<file path="src/rtl/snd_pdm_out.sv">
// snd_pdm_out -- audio output stage for the board's RC-filtered audio pin.
// Holds each incoming sample, smooths it with a first-order IIR low-pass
// (coefficient 2^-FILT_SHIFT per ce pulse) and drives a first-order
// sigma-delta bitstream. A watchdog returns the output to mid-scale when the
// sample stream stops, and mute pulls the filter target to zero.
//
// Ports:
//   clk32         in   system clock, all state on rising edge
//   _reset        in   synchronous active-low reset
//   ce            in   filter clock enable
//   sample_in     in   11-bit signed sample, valid with sample_strobe
//   sample_strobe in   single-cycle capture pulse
//   mute          in   level-sensitive, forces filter target to 0
//   pdm_out       out  registered sigma-delta bitstream
//   level_out     out  registered filtered level (signed 11-bit)
//   active        out  1 while samples keep arriving within TIMEOUT
module snd_pdm_out #(
   parameter int FILT_SHIFT = 4,
   parameter int TIMEOUT    = 4096
) (
   input  logic               clk32,
   input  logic               _reset,
   input  logic               ce,
   input  logic signed [10:0] sample_in,
   input  logic               sample_strobe,
   input  logic               mute,
   output logic               pdm_out,
   output logic signed [10:0] level_out,
   output logic               active
);

   localparam int AW = 12 + FILT_SHIFT;
   localparam int TW = $clog2(TIMEOUT + 1);
   localparam logic [TW-1:0] TMAX  = TW'(TIMEOUT);
   localparam logic [TW-1:0] TLAST = TW'(TIMEOUT - 1);

   logic signed [10:0]   hold;
   logic [TW-1:0]        tcnt;
   logic signed [AW-1:0] acc;
   logic [10:0]          sd_acc;

   logic signed [10:0]   target;
   logic signed [10:0]   y;
   logic signed [10:0]   y_next;
   logic signed [AW-1:0] acc_next;
   logic [10:0]          u;
   logic [11:0]          sum;

   always_comb begin
      target   = mute ? 11'sd0 : hold;
      // Arithmetic shift followed by truncation to 11 bits is just a bit slice.
      y        = acc[FILT_SHIFT +: 11];
      acc_next = acc + {{(AW-11){target[10]}}, target} - {{(AW-11){y[10]}}, y};
      y_next   = acc_next[FILT_SHIFT +: 11];
      // Offset-binary view of the level: 0 maps to mid-scale 1024.
      u        = {~level_out[10], level_out[9:0]};
      sum      = {1'b0, sd_acc} + {1'b0, u};
   end

   always_ff @(posedge clk32) begin
      if (!_reset) begin
         hold      <= '0;
         tcnt      <= '0;
         active    <= 1'b0;
         acc       <= '0;
         level_out <= '0;
         sd_acc    <= '0;
         pdm_out   <= 1'b0;
      end else begin
         // Capture beats the watchdog when both land on the same edge.
         if (sample_strobe) begin
            hold   <= sample_in;
            tcnt   <= '0;
            active <= 1'b1;
         end else if (tcnt != TMAX) begin
            tcnt <= tcnt + 1'b1;
            if (tcnt == TLAST) begin
               hold   <= '0;
               active <= 1'b0;
            end
         end

         if (ce) begin
            acc       <= acc_next;
            level_out <= y_next;
         end

         // Carry out of the 11-bit accumulator is the output bit.
         sd_acc  <= sum[10:0];
         pdm_out <= sum[11];
      end
   end

endmodule

</file>
<file path="config.mk">
export PLATFORM = ihp-sg13g2
export DESIGN_NAME = snd_pdm_out
export DESIGN_NICKNAME = d
export VERILOG_FILES = /design/src/rtl/snd_pdm_out.sv
export SDC_FILE = /design/constraint.sdc
export NUM_CORES = 1
export LEC_CHECK = 0
export BUFFER_PORTS_ARGS = -buffer_cell sg13g2_buf_2
export CAP_MARGIN = 20
export CORE_ASPECT_RATIO = 1.75
export CORE_UTILIZATION = 30
export DETAILED_ROUTE_END_ITERATION = 6
export SYNTH_ARGS = -nofsm -noshare
export SYNTH_HDL_FRONTEND = slang
export SYNTH_SLANG_ARGS = --single-unit
export TNS_END_PERCENT = 100
</file>
<file path="constraint.sdc">
create_clock -name clk32 -period 5.1 [get_ports clk32]
set_clock_uncertainty 0.1 [all_clocks]
set_input_delay 1.02 -clock clk32 [delete_from_list [all_inputs] [get_ports clk32]]
set_output_delay 1.02 -clock clk32 [all_outputs]
set_load 0.05 [all_outputs]
</file>
==> results.md, run 1 <==
* Status: finished clean
* Fraction of the yosys area taken by sequential cells at 0.325
* Number of buffers inserted during clock tree synthesis at 9
* Shortest clock period the worst path allows after layout at 3.64 ns
* Ranking of synthesized cells by area: sg13g2_dfrbpq_1 (32%), sg13g2_xnor2_1 (9.1%), sg13g2_nor2_1 (8.1%), sg13g2_o21ai_1 (5.5%), sg13g2_a21oi_1 (5.3%)
* Number of H-tree levels at 3
* Cell taking the most area after synthesis: sg13g2_dfrbpq_1
* Setup repair after global routing missed its margin: no
* Max-fanout violation count at 0
* DRC marker count from the first detailed-route iteration at 302
* Flip-flop and latch count after synthesis at 52
* Die X at roughly 160 um
* List of cells traversed by the critical path: buf_2, buf_1, mux2_2, mux2_1, a221oi_1, nor4_2, nor4_1, a22oi_1, o21ai_1, buf_1, o21ai_1, o21ai_1, nand4_1, mux2_1
* Path length in cells of the critical path at 14
* TritonCTS clock tree: built
* Average footprint of a synthesized cell at 13.4 sq um
* Wire length of the first global-routing pass at between 20 and 25 mm
* Delay of the slowest cell on the worst path at approximately 0.46 ns
* Fraction of synthesized cell area taken by the top area cell type at 0.325
* Root cell of the clock tree: sg13g2_buf_8
* Final setup violation count at 0
* Worst endpoint required time at about 5.1 ns
* Number of buffers between clock root and the deepest sink at 2
* Io pins at 29
* Launching instance or port of the critical path: mute
* Post-detailed-route wirelength per cell at approximately 23 um
* Sink Count at 52
* Worst hold path type: flip-flop to flip-flop
* Ratio of total power to cell area at 229 nW/um^2
* FF-to-FF Start: level_out[1]$_SDFFE_PN0P_
* GRT overflow at 0
* Hold Violations, Final at 0
* Starting Density at 0.304
* Cells after Synth at roughly 600
* Element type at the critical path end: flip-flop
* Number of unique standard cell types used by synthesis at 40
* Largest net degree at the start of global routing at 9
* Antenna violations before repair at 0
* Setup slack of the critical path after layout at ~1.5 ns
* Router iterations before antenna repair at 4
* Most used cell along the critical path: sg13g2_o21ai_1
* Postcts setup bufs at 0
* Worst reg2reg setup slack at around 2.2 ns
* Post-cts repair resize count at 0
* Last weighted congestion value of the routability-driven placer at about 0.44
* Number of pins with negative max-slew slack in the final report at 0
* Final nets at around 680
* Die area at roughly 39000 sq um
* Residual DRC at 0
* Final non-filler cell total at approximately 660
* Register clock-pin slew on the reported worst setup and hold paths at about 0.03 ns
* Vias in the first global route at approximately 3.7k
* Crit path buf inv count at 3
* Antenna-violating nets left at 0
* Peak clock frequency supported by timing at ~270 MHz
* Worst hold start: tcnt[12]$_SDFFE_PP0P_
* Cell area after synthesis at 7850 sq um
* Antenna fix cells at 0
* Vias per cell at around 6.1
* Transition at the pin with the smallest max-transition slack at 0.562 ns
* Total number of vias at a little over 4k
* Number of cells on the worst reg-to-reg path at 12
* Placeable core region at between 20000 and 30000 sq um
* Detailed placement HPWL at 12.4 mm
* P_leak at between 1000 and 1500 nW
* Number of well taps at 0
* End of the worst register-to-register path: level_out[7]$_SDFFE_PN0P_
* Number of cells on the worst hold path at 2
* Number of buffers added on ports at 28
* Height of the die at about 250 um
* Maximum fanout count along the critical path at 8
* Worst-skew pair later-pin latency at between 0.15 and 0.2 ns
* Number of warning messages in the yosys log at 1
* IR drop worst, VDD at ~5900 uV
* Cell family with the largest share of critical-path delay: compound AO/OA/AOI/OAI gates
* Proportion of layout cells with a drive suffix above 1 at 0.0802
* Fin Hold WS at 0.196 ns
* Global router's overall resource usage at 0.0548
* Worst slew margin relative to its limit at 0.776
* Number of cell rows at 56
* Worst-path cell with the longest stage delay: sg13g2_a221oi_1
* Max Cap Viol at 0
* WL final at between 15 and 20 mm
* Setup CP Type: primary input to flip-flop
* Total Neg Setup Slack at 0 ns
* Hold-fix buffers at CTS at 0
* Worst slack at placement at between 1 and 1.5 ns
* Arrival time at the worst endpoint at 3.60 ns
* Critical Path Start Type: primary input
* Share of the clock period used by the worst path after layout at 0.715
* Endpoint of the worst hold path: tcnt[12]$_SDFFE_PP0P_
* Instance count after placement with tap cells included at ~650
* Area added between synthesis and finish at 6.73%
-- Yosys cell counts (all sizes together) --
master,instances
and3,8
nand3,21
and4,1
nand2,48
nor4,8
nor3,14
tiehi,1
a21o,6
and2,8
a22oi,19
or2,9
a221oi,9
xnor2,49
a21oi,47
mux2,6
xor2,17
nand4,7
dfrbpq,52
nor2,88
buf,50
or4,1
o21ai,48
nor2b,25
or3,4
nand3b,1
nand2b,14
inv,24
-- how the worst max path moves through the flow --
stage,end,slack (ns)
6_report,level_out[7]$_SDFFE_PN0P_,1.46
3_5_place_dp,level_out[7]$_SDFFE_PN0P_,1.31
2_1_floorplan,level_out[7]$_SDFFE_PN0P_,2.19
3_3_place_gp,level_out[7]$_SDFFE_PN0P_,1.38
4_1_cts,level_out[7]$_SDFFE_PN0P_,1.49
5_1_grt,level_out[7]$_SDFFE_PN0P_,1.17
-- metal layers --
metal   track usage  up-vias  wire (um)
Metal5            0        -         10
Metal4      0.00236        3        966
Metal3       0.0649      136       5060
Metal2        0.162     1785       9410
Metal1            -     2098          -
-- through the flow --
step	power [mW]	util	area (sq um)
2_1_floorplan	1.53	-	8220
3_3_place_gp	1.67	0.316	8140
3_5_place_dp	1.67	0.316	8140
4_1_cts	1.92	0.325	8380
5_1_grt	2.05	0.325	8380
6_report	1.92	0.325	8380
-- cell type report --
| cell class | instances | area [sq um] |
|---|---|---|
| clock buffers | 9 | 212 |
| clock inverters | 4 | 21.8 |
| fillers | 1787 | 17400 |
| inverters | 24 | 167 |
| multi-input cells | 458 | 4550 |
| flip-flops and latches | 52 | 2550 |
| tie cells | 52 | 377 |
| repair buffers | 62 | 501 |
-- placed cells by master, fill, tap and decap left out, types with 5 or more instances in the layout --
cell | Yosys | routed
sg13g2_nand2b_1 | 13 | 13
sg13g2_nand3_1 | 21 | 21
sg13g2_mux2_1 | 5 | 5
sg13g2_tiehi | 1 | 52
sg13g2_a21o_1 | 6 | 6
sg13g2_buf_2 | 2 | 28
sg13g2_and3_1 | 6 | 6
sg13g2_a221oi_1 | 9 | 9
sg13g2_a21oi_1 | 46 | 46
sg13g2_nor2b_1 | 21 | 21
sg13g2_xnor2_1 | 49 | 49
sg13g2_xor2_1 | 17 | 17
sg13g2_o21ai_1 | 48 | 48
sg13g2_nor3_1 | 14 | 14
sg13g2_a22oi_1 | 19 | 19
sg13g2_dfrbpq_1 | 52 | 52
sg13g2_and2_1 | 8 | 8
sg13g2_nand4_1 | 7 | 7
sg13g2_nand2_1 | 48 | 48
sg13g2_buf_1 | 35 | 34
sg13g2_inv_1 | 19 | 23
sg13g2_buf_8 | 6 | 9
sg13g2_nor4_1 | 7 | 7
sg13g2_nor2_1 | 88 | 88
sg13g2_or2_1 | 8 | 8
-- where the power goes --
part | total (mW) | internal, mW | switching (mW)
Sequential | 0.727 | 0.666 | 0.0603
Combinational | 0.951 | 0.383 | 0.568
Clock | 0.239 | 0.132 | 0.105
Total | 1.92 | 1.18 | 0.734
-- worst reg2reg max path: cells and delay by family, from the launching register on --
kind	cells	stage delay (ns)
AO/OA/AOI/OAI	5	1.14
buffers and inverters	1	0.23
XOR/XNOR	1	0.21
multiplexers	2	0.36
flip-flops	1	0.26
AND/OR/NAND/NOR	3	0.50
-- kinds of logic (layout without fill, tap and decap cells) --
logic type                count (synthesis)  in the layout  synth area share
AOI/OAI and AO/OA                       129            129             0.163
xor gates and xnor gates                 66             66             0.122
buffers and inverters                    74             99            0.0948
DFF                                      52             52             0.325
muxes                                     6              6            0.0141
other                                     1             52          0.000925
and+or+nand+nor                         257            257             0.281
-- state kept, by name (all words and copies together) (netlist names) --
| signal | flops |
|---|---|
| acc | 5 |
| sd_acc | 11 |
| active | 1 |
| pdm_out | 1 |
| tcnt | 13 |
| level_out | 10 |
| hold | 11 |
Power figures use the tool's default switching activity.
==> run 2, diff against run 1 <==
--- a/config.mk
+++ b/config.mk
@@ -5,6 +5,7 @@
 export SDC_FILE = /design/constraint.sdc
 export NUM_CORES = 1
 export LEC_CHECK = 0
+export ABC_AREA = 1
 export BUFFER_PORTS_ARGS = -buffer_cell sg13g2_buf_2
 export CAP_MARGIN = 20
 export CORE_ASPECT_RATIO = 1.75
==> constraint.sdc (replaced) <==
create_clock -name clk32 -period 3.4 [get_ports clk32]
set_clock_uncertainty 0.1 [all_clocks]
set_input_delay 0.68 -clock clk32 [delete_from_list [all_inputs] [get_ports clk32]]
set_output_delay 0.68 -clock clk32 [all_outputs]
set_load 0.05 [all_outputs]
==> run 2 against run 1 <==
  * Final cell count fell by 21%
  * Total power rose by 52%
  * Hold slack worse by 0.011 ns
  * First-iteration DRC count decreased by 63%
  * Sequential power grew 60%
  * Sequential cell count did not move
  * Synthesized cell count down 23%
  * Via count down 31%
  * Largest power group unchanged
  * Setup slack worse by 0.47 ns
==> results.md, run 2 <==
* Global router's overall resource usage at 0.0466
* Worst slack at placement at between 0.8 and 0.9 ns
* Antenna-violating nets left at 0
* Leading register cell type out of synthesis: sg13g2_dfrbpq_1
* Worst slew margin relative to its limit at 0.906
* Largest net degree at the start of global routing at 9
* Detailed placement HPWL at about 8.6 mm
* Shortest clock period the worst path allows after layout at about 2.4 ns
* Filler Cells Inserted at approximately 1.4k
* Number of buffers added on ports at 28
* Number of cell rows at 49
* Antenna fix cells at 0
* Ratio of total power to cell area at 424 nW/um^2
* Delay of the slowest cell on the worst path at ~0.17 ns
* Placeable core region at 20000 sq um
* Setup slack of the critical path after layout at slightly below 1 ns
* Largest Register: tcnt
* Peak clock frequency supported by timing at between 400 and 500 MHz
* DRC marker count from the first detailed-route iteration at 113
* Number of buffers between clock root and the deepest sink at 2
* Starting Density at 0.310
* Last weighted congestion value of the routability-driven placer at 0.475
* Critical Path Start Type: primary input
* GRT overflow at 0
* Register clock-pin slew on the reported worst setup and hold paths at around 0.030 ns
* Number of buffers inserted during clock tree synthesis at 9
* Max reg flops at 13
* Number of pins with negative max-slew slack in the final report at 0
* Number of well taps at 0
* Most used cell along the critical path: sg13g2_nand2_2
* Number of H-tree levels at 3
* Fraction of the yosys area taken by sequential cells at 0.411
* Cell taking the most area after synthesis: sg13g2_dfrbpq_1
* Biggest registers after layout: tcnt x13, hold x11, sd_acc x11
* Proportion of layout cells with a drive suffix above 1 at 0.136
* Total Neg Setup Slack at 0 ns
* Setup CP Type: primary input to flip-flop
* Share of the clock period used by the worst path after layout at 0.709
* Number of unique standard cell types used by synthesis at 30
* Area added between synthesis and finish at 10.9%
* Max-fanout violation count at 0
* Io pins at 29
* IR drop worst, VDD at around 4700 uV
* List of cells traversed by the critical path: buf_2, inv_8, nand2_1, xnor2_1, nor2b_1, a21oi_1, o21ai_1, nand2_2, nand2_2, nand2_2, nand2_2, nand2_2, nand2_2, nand2_2, nand3_1, nand3_1, nand2_2, nand2_2, nand2_2, nand3_1, nand2_1, nand2b_2, nand2_2, a21oi_2
* Post-detailed-route wirelength per cell at slightly above 20 um
* Element type at the critical path end: flip-flop
* Transition at the pin with the smallest max-transition slack at between 0.2 and 0.25 ns
* Router iterations before antenna repair at 4
* Height of the die at between 200 and 250 um
* Fin Hold WS at 0.185 ns
* Detail Route Metal3 WL at roughly 4.0 mm
* Metal2 wire length at between 6 and 7 mm
* Hold-fix buffers at CTS at 0
* Final nets at around 540
* Worst endpoint required time at 3.36 ns
* Vias in the first global route at approximately 2.8k
* Worst hold path type: flip-flop to flip-flop
* Antenna violations before repair at 0
* TritonCTS clock tree: built
* Setup repair after global routing missed its margin: no
* Max Cap Viol at 0
* Wire length of the first global-routing pass at 17.0 mm
* WL final at roughly 11 mm
* Ranking of synthesized cells by area: sg13g2_dfrbpq_1 (41%), sg13g2_xnor2_1 (7.7%), sg13g2_nor2_1 (6.6%), sg13g2_nand2_1 (5.5%), sg13g2_a21oi_1 (4.8%)
* Status: finished clean
* Hold Violations, Final at 0
* Most instantiated cells after synthesis: sg13g2_nor2_1 (56), sg13g2_dfrbpq_1 (52), sg13g2_nand2_1 (47)
* P_leak at about 840 nW
* Die area at about 32000 sq um
* Worst-path cell with the longest stage delay: sg13g2_o21ai_1
* Postcts setup bufs at 0
* Cells after Synth at 448
* Most numerous cell in the Yosys netlist: sg13g2_nor2_1
* Maximum fanout count along the critical path at 5
* Sink Count at 52
* Root cell of the clock tree: sg13g2_buf_8
* Fraction of synthesized cell area taken by the top area cell type at 0.411
* Post-cts repair resize count at 0
* Total number of vias at 2785
* Cell area after synthesis at around 6200 sq um
* Final cell utilization of the core at 0.344
* Arrival time at the worst endpoint at 2.37 ns
* Die X at between 100 and 150 um
* Number of warning messages in the yosys log at 1
* Amount of wire on Metal4 after detailed routing at about 260 um
* Residual DRC at 0
* Most common cell after layout, fill and taps aside: sg13g2_nor2_1
* Final setup violation count at 0
* Commonest cells after routing, fill and taps aside: sg13g2_nor2_1 (56), sg13g2_dfrbpq_1 (52), sg13g2_tiehi (52), sg13g2_nand2_1 (47), sg13g2_inv_1 (45)
* Average footprint of a synthesized cell at around 14 sq um
* Worst-skew pair later-pin latency at roughly 0.18 ns
* Vias per cell at approximately 5.3
* Flip-flop and latch count after synthesis at 52
==> run 2: cell count changes after synthesis, moves of 9 or more <==
cell	previous run	this run
sg13g2_o21ai_1	48	24
sg13g2_nor3_1	14	24
sg13g2_nor2_1	88	56
sg13g2_nand3_1	21	10
sg13g2_nand2_2	0	19
sg13g2_inv_1	19	41
sg13g2_a21oi_1	46	33
sg13g2_a221oi_1	9	0
sg13g2_xnor2_1	49	33
==> run 2: final timing paths <==
path,startpoint,end,slack (ns),depth (start not counted)
worst max-delay path,mute,acc[14]$_SDFFE_PN0P_,0.99,24
worst min-delay path,tcnt[0]$_SDFFE_PP0P_,tcnt[0]$_SDFFE_PP0P_,0.18,1
worst max register to register,level_out[1]$_SDFFE_PN0P_,pdm_out$_SDFF_PN0_,1.16,21
worst min register to register,tcnt[0]$_SDFFE_PP0P_,tcnt[0]$_SDFFE_PP0P_,0.18,1
==> run 2: layout make-up <==
cell class | instances | area (sq um) | area share
Multi-Input combinational cell | 320 | 3110 | 0.452
Clock buffer | 9 | 212 | 0.0309
Clock inverter | 4 | 21.8 | 0.00317
Timing Repair Buffer | 42 | 356 | 0.0517
Sequential cell | 52 | 2550 | 0.370
Inverter | 44 | 256 | 0.0372
Tie cell | 52 | 377 | 0.0549
==> run 2: through the flow <==
stage	std cells	power [mW]	instance area [sq um]
global placement	510	2.54	6640
floorplan	499	2.38	6570
CTS	523	2.94	6880
finish	523	2.92	6880
global route	523	3.12	6880
detailed placement	510	2.57	6640
==> run 2: cells by family after synthesis <==
group	Yosys count	share of synthesized area
and+or+nand+nor	195	0.265
AOI/OAI and AO/OA	75	0.119
buffers and inverters	75	0.0869
DFF	52	0.411
xor gates and xnor gates	50	0.117
other	1	0.00117
==> run 2: per-layer routing <==
metal | global-route usage | share of wire | vias up
Metal1 | - | - | 1556
Metal2 | 0.124 | 0.60 | 1185
Metal3 | 0.0671 | 0.38 | 44
Metal4 | 0 | 0.025 | 0
Metal5 | 0 | 0 | -
==> run 2: power breakdown <==
| group | internal, mW | total [mW] | switching (mW) |
|---|---|---|---|
| Sequential | 1.03 | 1.16 | 0.128 |
| Combinational | 0.596 | 1.41 | 0.813 |
| Clock | 0.198 | 0.353 | 0.154 |
==> run 2: worst max-delay path: cells and delay by family <==
family	cells	cell delay, ns
AOI/OAI and AO/OA	3	0.34
and+or+nand+nor	18	1.09
xor gates and xnor gates	1	0.11
buffers and inverters	2	0.14
